[src/rtl/mul2_pkg.sv]
// mul2_pkg: shared defaults, FSM states and tag format for the mul2 arbiter.
// Revision 1.0
`default_nettype none

package mul2_pkg;

  localparam int DATA_W_DEF  = 32;
  localparam int MUL_LAT_DEF = 1;
  // Wide enough for the largest supported N_REQ (8)
  localparam int TAG_ID_W    = 3;

  typedef enum logic [1:0] {
    IDLE  = 2'd0,
    RUN   = 2'd1,
    DRAIN = 2'd2
  } state_t;

  typedef struct packed {
    logic                vld;
    logic [TAG_ID_W-1:0] id;
  } tag_t;

endpackage

`default_nettype wire

[src/rtl/rr_arbiter.sv]
// rr_arbiter: combinational round-robin pick of the first request at or after ptr.
// Revision 1.0
`default_nettype none

module rr_arbiter #(
  parameter int N_REQ = 4,
  parameter int ID_W  = $clog2(N_REQ)
) (
  input  logic [N_REQ-1:0] req,
  input  logic [ID_W-1:0]  ptr,
  output logic [N_REQ-1:0] gnt,
  output logic [ID_W-1:0]  idx,
  output logic             any
);

  logic [ID_W-1:0] cand;

  // N_REQ is a power of two, so the ID_W-bit add wraps modulo N_REQ for free
  always_comb begin
    gnt  = '0;
    idx  = '0;
    any  = 1'b0;
    cand = '0;
    for (int k = 0; k < N_REQ; k++) begin
      cand = ptr + ID_W'(k);
      if (!any && req[cand]) begin
        any = 1'b1;
        idx = cand;
      end
    end
    gnt[idx] = any;
  end

endmodule

`default_nettype wire

[src/rtl/mul2_arbiter.sv]
// mul2_arbiter: round-robin sharing of one pipelined mul2 among N_REQ requesters.
// Revision 1.0
`default_nettype none

module mul2_arbiter
  import mul2_pkg::*;
#(
  parameter int N_REQ   = 4,
  parameter int DATA_W  = DATA_W_DEF,
  parameter int MUL_LAT = MUL_LAT_DEF,
  parameter int ID_W    = $clog2(N_REQ)
) (
  input  logic                    clk,
  input  logic                    rst,
  input  logic [N_REQ-1:0]        req,
  input  logic [N_REQ*DATA_W-1:0] a_in,
  input  logic [N_REQ*DATA_W-1:0] b_in,
  output logic [N_REQ-1:0]        gnt,
  input  logic                    drain,
  output logic                    drained,
  output logic [DATA_W-1:0]       mul_a,
  output logic [DATA_W-1:0]       mul_b,
  output logic                    mul_vld,
  input  logic [DATA_W-1:0]       mul_ab,
  output logic                    rsp_valid,
  output logic [ID_W-1:0]         rsp_id,
  output logic [DATA_W-1:0]       rsp_data,
  output logic                    busy
);

  state_t             state, state_nxt;
  logic [ID_W-1:0]    rr_ptr;
  logic [ID_W-1:0]    win_idx;
  logic [N_REQ-1:0]   arb_gnt;
  logic               win_any;
  logic               grant_en;
  logic               granted;
  logic               inflight;
  logic               unused_tag_id;
  logic [DATA_W-1:0]  a_arr [N_REQ];
  logic [DATA_W-1:0]  b_arr [N_REQ];

  // Stage 0 travels beside mul_a/mul_b; stage MUL_LAT lines up with a valid mul_ab
  tag_t [MUL_LAT:0]   tag_pipe;

  for (genvar g = 0; g < N_REQ; g++) begin : g_slice
    assign a_arr[g] = a_in[g*DATA_W +: DATA_W];
    assign b_arr[g] = b_in[g*DATA_W +: DATA_W];
  end

  rr_arbiter #(
    .N_REQ (N_REQ),
    .ID_W  (ID_W)
  ) u_rr (
    .req (req),
    .ptr (rr_ptr),
    .gnt (arb_gnt),
    .idx (win_idx),
    .any (win_any)
  );

  assign grant_en = rst & ~drain & (state != DRAIN);
  assign granted  = grant_en & win_any;
  assign gnt      = granted ? arb_gnt : '0;

  always_comb begin
    inflight = 1'b0;
    for (int s = 0; s <= MUL_LAT; s++) begin
      inflight = inflight | tag_pipe[s].vld;
    end
  end

  always_comb begin
    state_nxt = state;
    case (state)
      IDLE: begin
        if (drain)     state_nxt = DRAIN;
        else if (|req) state_nxt = RUN;
      end
      RUN: begin
        if (drain)                  state_nxt = DRAIN;
        else if (!(|req) && !inflight) state_nxt = IDLE;
      end
      DRAIN: begin
        if (!drain) state_nxt = IDLE;
      end
      default: state_nxt = IDLE;
    endcase
  end

  always_ff @(posedge clk or negedge rst) begin
    if (!rst) begin
      state     <= IDLE;
      rr_ptr    <= '0;
      tag_pipe  <= '0;
      mul_a     <= '0;
      mul_b     <= '0;
      rsp_valid <= 1'b0;
      rsp_id    <= '0;
      rsp_data  <= '0;
    end else begin
      state           <= state_nxt;
      tag_pipe[0].vld <= granted;
      tag_pipe[0].id  <= TAG_ID_W'(win_idx);
      for (int s = 1; s <= MUL_LAT; s++) begin
        tag_pipe[s] <= tag_pipe[s-1];
      end
      // Operands hold when idle so the multiplier inputs do not toggle
      if (granted) begin
        rr_ptr <= win_idx + ID_W'(1);
        mul_a  <= a_arr[win_idx];
        mul_b  <= b_arr[win_idx];
      end
      rsp_valid <= tag_pipe[MUL_LAT].vld;
      if (tag_pipe[MUL_LAT].vld) begin
        rsp_id   <= tag_pipe[MUL_LAT].id[ID_W-1:0];
        rsp_data <= mul_ab;
      end
    end
  end

  assign unused_tag_id = ^tag_pipe[MUL_LAT].id;
  assign mul_vld       = tag_pipe[0].vld;
  assign drained       = (state == DRAIN) & ~inflight & ~rsp_valid;
  assign busy          = inflight | rsp_valid;

endmodule

`default_nettype wire

[config.mk]
export PLATFORM = asap7
export DESIGN_NAME = mul2_arbiter
export DESIGN_NICKNAME = d
export VERILOG_FILES = /design/src/rtl/mul2_pkg.sv /design/src/rtl/rr_arbiter.sv /design/src/rtl/mul2_arbiter.sv
export SDC_FILE = /design/constraint.sdc
export NUM_CORES = 1
export LEC_CHECK = 0
export BUFFER_PORTS_ARGS = -buffer_cell BUFx2_ASAP7_75t_R
export CAP_MARGIN = 0
export CELL_PAD_IN_SITES_DETAIL_PLACEMENT = 0
export CELL_PAD_IN_SITES_GLOBAL_PLACEMENT = 2
export CORE_ASPECT_RATIO = 1.4
export CORE_MARGIN = 1.2
export CORE_UTILIZATION = 29
export CORNER = BC
export CTS_BUF_LIST = BUFx8_ASAP7_75t_R
export CTS_CLUSTER_DIAMETER = 8
export CTS_CLUSTER_SIZE = 10
export DETAILED_ROUTE_END_ITERATION = 8
export MAX_ROUTING_LAYER = M5
export PLACE_DENSITY_LB_ADDON = 0.1
export SYNTH_ARGS = -nofsm -noshare
export SYNTH_HDL_FRONTEND = slang
export SYNTH_SLANG_ARGS = --single-unit
[constraint.sdc]
# times in ps, capacitances in fF
create_clock -name clk -period 240 [get_ports clk]
set_input_delay 48 -clock clk [delete_from_list [all_inputs] [get_ports clk]]
set_output_delay 48 -clock clk [all_outputs]
set_load 2 [all_outputs]
# Yosys cells after proc, flatten, opt, wreduce, memory -nomap -nowiden
# Cells that the tools add are included.
# totals
reg_bits	109
in_bits	295
word_cells	84
# op_classes
n_addsub	4
magnitude_cmp	7
n_eq_ne	6
n_mux	31
bitwise	12
reduce_logical	13
# ops
cell	n
32-bit binary-select mux with 2-bit select	2
32-bit two-way mux	4
2-bit two-way mux	9
2-bit by 3-bit less-than comparator with 1-bit output, second input constant	5
1-bit two-way mux	9
1-bit binary-select mux with 2-bit select	4
3-bit inequality test, second input constant	2
2-bit case mux with 3 select lines	1
1-bit bitwise AND	5
1-bit logical AND	5
1-bit zero test	5
2-bit by 1-bit adder with 2-bit output, second input constant	2
2-bit adder, second input constant	2
4-bit bitwise AND	1
4-bit two-way mux	1
2-bit inequality test, second input constant	2
4-bit OR reduction	1
3-bit >= comparator, second input constant	1
1-bit inverter	3
2-bit inverter with 3-bit output	1
3-bit AND reduction	1
1-bit demux with 2-bit select	1
2-bit by 1-bit equality test with 1-bit output, second input constant	1
2-bit equality test, second input constant	1
3 further kinds	4

# Longest topological paths before layout
# Gate-level depths: netlist (run 1).
# logic_depth
ltp_word	18
ltp_mapped	7

# Cells and area by module
# Synthesis (run 1) repeated with hierarchy kept, for this count alone.
# hier_totals
hier_cells	911
area_unflattened_um2	107.367
# by_module_without_submodules
module	instances	cells_per_inst	area_per_inst_um2
mul2_arbiter	1	880	104.495
rr_arbiter	1	31	2.872

# Least setup slack after synthesis (run 1)
# Ideal clock, no wire load.
# synth_path
kind	register -> output
startpoint	register rr_ptr[0]
endpoint	output gnt[1]
arrival_time_ps	179.0
slack_ps	13.0
path_stages_with_launch	8
n_path_buf	2
path_cell_list	DFFASRHQNx1 > NAND2x1 > OA211x2 > OAI21x1 > BUFx6f > BUFx3 > INVx1 > AND3x1
# synth_between
elab_chain_cells	18
elab_cells_between_ends	33
# synth_rtl
item	line	source
from (decl)	mul2_arbiter.sv:32	logic [ID_W-1:0] rr_ptr;
from (signal assigned)	mul2_arbiter.sv:110	rr_ptr <= win_idx + ID_W'(1);
branches (longest 11 deep; another with 2-bit by 1-bit adder with 2-bit output)	-	
2-bit two-way mux (*)	rr_arbiter.sv:26	if (!any && req[cand]) begin
net u_rr.idx[0]	rr_arbiter.sv:12	output logic [ID_W-1:0] idx,
2-bit by 3-bit less-than comparator with 1-bit output (implied by the code) or 2-bit by 1-bit >= comparator with 1-bit output (tied branches)	rr_arbiter.sv:31	gnt[idx] = any;
1-bit logical AND (implied by the code)	rr_arbiter.sv:31	
1-bit two-way mux (implied by the code)	rr_arbiter.sv:31	
1-bit demux with 2-bit select (*)	rr_arbiter.sv:31	
4-bit bitwise AND (no source line) (*)	-	
4-bit two-way mux (*)	mul2_arbiter.sv:64	assign gnt = granted ? arb_gnt : '0;
to (decl)	mul2_arbiter.sv:18	output logic [N_REQ-1:0] gnt,
# Mark *: on every way through the listed nets, which the timed path passes. The select of a mux whose other input is x is not followed.

# Final worst setup path (run 1)
# layout_path
startpoint	register rr_ptr[0]
endpoint	output gnt[3]
# Same word-level chain as after synthesis.

==> results.yml, run 1 <==
floorplanning:
  start_util_pct: 29.5
  die_h_um: 24.3
  die_width_um: 18.0
  core_um2: 336
  row_count: 80
  ios: 401
  fp.dieArea_um2: 438
timing:
  slew_headroom_pct: 55.0
  finalCriticalPeriod_ps: 254
  finalMaxSlewViolations: 0
  hold_violations: 0
  fin_crit_sh_pct: 106
  fin_ws_ps: -13.9
  grt_setup_unrepaired: "yes"
  fmax_mhz: 3940
  tightest_slew_ps: 144
  final-setup-viol-count: 4
  finClkSkew_ps: 2.59
  fin_hold_ws_ps: 14.0
grt:
  grt_pass1_vias: 9024
  grt_pass1_wl_mm: 5.40
  grt_usage_pct: 13.1
  grt_overflow: 0
  grt_max_degree: 129
synth:
  synth_seq_cells: 109
  ys_seq_area_share_pct: 41.6
  synth_compound_area_share_pct: 42.2
  syn_area_um2: 99.2
  syn_area_per_cell_um2: 0.137
  synth_area_leader_cell: "DFFASRHQNx1"
  synth_area_leaders: "DFFASRHQNx1 (42%), OA211x2 (15%), AO21x1 (14%)"
  netlist_top_cells_count: "AO21x1 (162), OA211x2 (131), INVx1 (111)"
  yosys.area.top_type_share_pct: 41.6
  synthDistinctLibCells: 25
  synth-simple-area-share_pct: 4.51
  synth_comb_area_leader: "compound AO/OA/AOI/OAI gates"
  synthArstFlopShare_pct: 100
  synth_flop_cell: "DFFASRHQNx1"
  synth-xor-area-share_pct: 0.162
  ys_warn_count: 1
  postSynthCellCount: 722
  synth.most_common_cell: "AO21x1"
  synth_adder_area_share_pct: 0
placement:
  dp_hpwl_mm: 2.93
  gp_congestion: 0.602
  io_buffers: 400
clock_network:
  numCtsBuffers: 9
  insertion_delay_ps: 44
  clockBufferDepth: 2
  cts_tree: "done"
  cts_num_sinks: 109
  cts-root-buf: "BUFx8"
  clk_pin_slew_worst_paths_ps: 16
  htreeDepth: 3
critical_path:
  endpoint_kind: "output port"
  worstPathArrival_ps: 206
  cp.required_ps: 192
  cpMostUsedCell: "AND3x1"
  crit_chain: "AND3x1 -> AO221x1 -> AO21x2 -> INVx3 -> AND3x1 -> BUFx3"
  crit_slowest_cell: "DFFASRHQNx1"
  cp-startpoint: "rr_ptr[0]"
  startpoint_type: "flop"
  crit_type: "flop to output port"
  cp_max_fo: 5
  critPathMaxStageDelay_ps: 57
  r2r_start: "rr_ptr[0]"
routing:
  remaining_drc_errors: 0
  drtIter0Drc: 217
  wl_per_cell_um: 2.80
  via_count: 9792
  drt_pass1_iterations: 4
  detail-route-antenna-nets: 0
  vias_per_cell: 7.08
  routed_wirelength_mm: 3.87
  m4_length_um: 410
  route.m3.wl_mm: 1.63
  drt-m2-wl_mm: 1.39
power_and_ir_drop:
  peakVddDrop_mv: 6.56
  power.leakage_nw: 71.3
  power_mw: 3.97
  power.density_nw_per_um2: 28100
flow_run:
  maxCapViolCount: 0
finish:
  areaGrowthSynthToFinish_pct: 42.6
  diodes: 0
  final_layout_size_suffix_gt1_share_pct: 58.6
  nets: 1514
worst_hold_path:
  hp-start: "mul_ab[9]"
  hold_path_class: "input pin to flop"
run_status:
  failed_checks: "setup timing"
  outcome: "complete, but fails checks"
==> critical path: cells and delay by family, from the launching register on <==
family,cells,cell delay (ps)
compound gates,2,44
simple gates,2,36
buf+inv,2,22
flops,1,57
==> report_power, final <==
group,switching [mW],internal (mW)
clock network,0.248,0.184
logic,1.12,1.29
registers,0.0882,1.04
total,1.46,2.51
==> through the flow <==
step	instances	TNS (ps)	setup slack, ps	area (um2)	utilization, %
finish	1383	-52.8	-13.9	141	42.1
CTS	1372	-78.2	-20.1	139	41.5
floorplan	830	0	13.0	104	-
global placement	1349	0	8.76	136	40.6
detailed placement	1349	0	6.21	136	40.6
global route	1383	-91.7	-23.1	141	42.1
==> flip-flops by register name, summed over array words and instances, names as in the netlist <==
name,count
tag_pipe,5
mul_vld,1
rr_ptr,2
rsp_id,2
state,2
rsp_valid,1
mul_a,32
rsp_data,32
mul_b,32
==> cells in the final DEF, fill, tap and decap left out, drive strengths merged <==
cell | synthesis | final
OA21 | 6 | 6
OA211 | 131 | 131
AO21 | 163 | 163
DFFASRHQN | 109 | 109
INV | 113 | 119
OR3 | 1 | 1
NAND2 | 7 | 7
XNOR2 | 1 | 1
OA222 | 64 | 64
AND3 | 7 | 7
NOR2 | 1 | 1
BUF | 82 | 469
TIEHI | 1 | 109
AND2 | 32 | 32
OAI21 | 1 | 1
OR2 | 1 | 1
AOI221 | 1 | 1
AO221 | 1 | 1
==> routing by layer <==
layer / share of wire (%) / vias up / global-route usage (%)
M1: - / 3559 / -
M2: 36 / 5318 / 20.3
M3: 42 / 681 / 17.9
M5: 11 / 0 / 6.98
M4: 11 / 234 / 4.83
M7: 0 / - / -
M6: 0 / 0 / -
==> cells by family (layout without fill, tap and decap cells) <==
logic type	after synthesis	in the layout
AO/OA/AOI/OAI	367	367
buffers and inverters	195	588
flip-flops	109	109
AND/OR/NAND/NOR	49	49
other	1	109
XOR/XNOR	1	1
==> final timing paths <==
kind	to	depth (start not counted)	slack (ps)
max reg2reg	mul_a[8]	8	4
min	rsp_data[9]	2	14
min reg2reg	tag_pipe[4]	1	30
max in group asynchronous	mul_a[14]	2	166
max	gnt[3]	6	-14
min in group asynchronous	state[1]	2	39
==> area by class of cell <==
class                      count  area, um2
tie                          109       4.77
inverter                     113       5.03
sequential                   109       41.3
clock inverter                 6      0.467
multi-input combinational    417       46.5
clock buffer                   9       1.57
timing repair buffer         460       37.2
fill                        1832        194
tap                          160       4.67
==> what timing repair did <==
action	4_1_cts	5_1_grt
setup endpoints to repair	4	43
hold buffers	0	0
setup buffers	8	5
gates resized for setup	6	12
cloned	0	6
pin swaps	4	13
Note: power is estimated with default switching activity, not from simulation.
==> run 2, diff against run 1 <==
==> constraint.sdc (replaced) <==
# times in ps, capacitances in fF
create_clock -name clk -period 240 [get_ports clk]
set_input_delay 48 -clock clk [delete_from_list [all_inputs] [get_ports clk]]
set_output_delay 48 -clock clk [all_outputs]
set_load 5 [all_outputs]
==> run 2 against run 1 <==
Net effect:
- the run still ends with setup timing unresolved
- maximum frequency shrank 14%
- worst setup slack got worse by 42 ps
- highest routed layer unchanged
- core utilization fell by 0.86 points
- global-route usage is 0.13 points higher
- die area unchanged
- flip-flop and latch count unchanged
- sequential share of layout area increased by 0.61 points
- largest cell class unchanged
- clock-buffer cell count is the same
- combinational power increased by 5%
- first-iteration DRC count increased by 48%
- sequential power about the same
- clock skew decreased by 0.062 ps
==> results.yml, run 2 (synthesized netlist as in run 1, its figures left out) <==
run_status:
  outcome: "complete, but fails checks"
  failed_checks: "setup timing"
floorplanning:
  die_width_um: 18.0
  die_h_um: 24.3
  start_util_pct: 29.5
  ios: 401
  fp.dieArea_um2: 438
  row_count: 80
  core_um2: 336
routing:
  remaining_drc_errors: 0
  vias_per_cell: 7.20
  via_count: 9810
  drt-m2-wl_mm: 1.36
  detail-route-antenna-nets: 0
  drt_pass1_iterations: 4
  routed_wirelength_mm: 3.81
  m4_length_um: 416
  route.m3.wl_mm: 1.60
  drtIter0Drc: 321
  wl_per_cell_um: 2.79
worst_hold_path:
  min_path_cells: 2
  hold_end: "rsp_data[9]"
  hold_path_class: "input pin to flop"
  hp-start: "mul_ab[9]"
placement:
  numPlacedInstances: 1341
  io_buffers: 400
  dp_hpwl_mm: 2.82
  gp_congestion: 0.602
power_and_ir_drop:
  peakVddDrop_mv: 7.05
  power.leakage_nw: 68.4
  comb_power_share_pct: 61.8
  p_seq_share_pct: 27.3
  p_sw_mw: 1.71
  internal-power_mw: 2.41
  power_mw: 4.12
  power.density_nw_per_um2: 29700
  clockPowerShare_pct: 10.9
  switching_share_pct: 41.5
clock_network:
  numCtsBuffers: 9
  insertion_delay_ps: 44
  clockBufferDepth: 2
  cts_num_sinks: 109
  cts-root-buf: "BUFx8"
  clk_pin_slew_worst_paths_ps: 17
  htreeDepth: 3
  cts_tree: "done"
critical_path:
  worstPathArrival_ps: 335
  cp_max_fo: 128
  r2r-end: "mul_a[28]"
  crit_type: "flop to flop"
  cp.required_ps: 279
  reg2regPathDepth: 6
  startpoint_type: "flop"
  endpoint_kind: "flop"
  r2r_start: "rr_ptr[1]"
  r2r_slack_ps: -56
finish:
  top_regs: "mul_a (32), mul_b (32), rsp_data (32)"
  diodes: 0
  nets: 1493
  most-common-layout-cells: "BUFx2 (396), AO21x1 (162), OA211x2 (131)"
  final_common_cell: "BUFx2"
  areaGrowthSynthToFinish_pct: 39.7
  final_layout_size_suffix_gt1_share_pct: 57.9
  instances_no_fill: 1363
grt:
  grt_pass1_vias: 9055
  grt_overflow: 0
  grt_max_degree: 129
  grt_pass1_wl_mm: 5.46
  grt_usage_pct: 13.2
timing:
  fin_ws_ps: -55.5
  fmax_mhz: 3380
  fin_crit_sh_pct: 123
  finalCriticalPeriod_ps: 296
  grt_setup_unrepaired: "yes"
  finClkSkew_ps: 2.53
  final-setup-viol-count: 39
  finalMaxSlewViolations: 0
  slew_headroom_pct: 30.3
  tightest_slew_ps: 223
  setup_tns_ps: -1514
  hold_violations: 0
flow_run:
  maxCapViolCount: 0
-- run 2: changes by cell type in the layout (fill, tap and decap cells not counted) --
cell,previous run,this run
BUFx16f,2,0
BUFx24,1,2
BUFx6f,22,14
BUFx4f,1,0
BUFx10,2,0
INVx5,2,4
BUFx3,34,27
INVx3,4,3
BUFx12f,2,0
-- run 2: critical path, stage by stage (launching register included) --
cell,delay (ps)
DFFASRHQNx1,52
OA211x2,38
BUFx3,16
BUFx24,24
OA211x2,50
AO21x1,17
OA222x2,23
-- run 2: through the flow --
step                setup WS [ps]  cell area, um2  util [%]  hold slack (ps)
finish                      -55.5             139      41.3             12.9
global route                -19.0             139      41.3             9.45
CTS                         -17.0             138      41.2             10.0
detailed placement         -0.136             136      40.4             31.1
global placement             2.09             136      40.4             31.3
floorplan                    4.37             104         -             30.8
-- run 2: area by class of cell --
class                           count  area (um2)
Fill cell                        1856         197
Clock inverter                      7       0.583
Timing Repair Buffer              439        34.1
Tap cell                          160        4.67
Inverter                          113        5.04
Clock buffer                        9        1.57
Sequential cell                   109        41.3
Tie cell                          109        4.77
Multi-Input combinational cell    417        46.5
-- run 2: power groups by stage --
stage	Combinational [mW]	Sequential, mW	Clock, mW
after global placement	2.52	1.14	0
after detailed placement	2.52	1.14	0
final	2.54	1.12	0.448
after CTS	2.55	1.12	0.460
after floorplan	1.91	1.13	0
after global routing	2.64	1.14	0.480
-- run 2: layer usage --
layer	track usage [%]	share of wire (%)
M4	4.38	11
M2	21.7	36
M3	17.6	42
M5	6.99	11
M6	-	0
M7	-	0
-- run 2: worst max path at each step --
stage	from	end	slack (ps)
finish	rr_ptr[1]	mul_a[28]	-56
global route	rr_ptr[1]	gnt[2]	-19
CTS	rr_ptr[0]	gnt[1]	-17
detailed placement	req[0]	mul_a[31]	-0.1
global placement	req[0]	mul_b[15]	2
floorplan	rr_ptr[0]	gnt[1]	4
-- run 2: what timing repair did --
item / 4_1_cts / 5_1_grt
setup endpoints to repair: 4 / 50
setup buffers: 4 / 2
pin swaps: 3 / 5
hold buffers: 0 / 0
resized for setup: 7 / 0
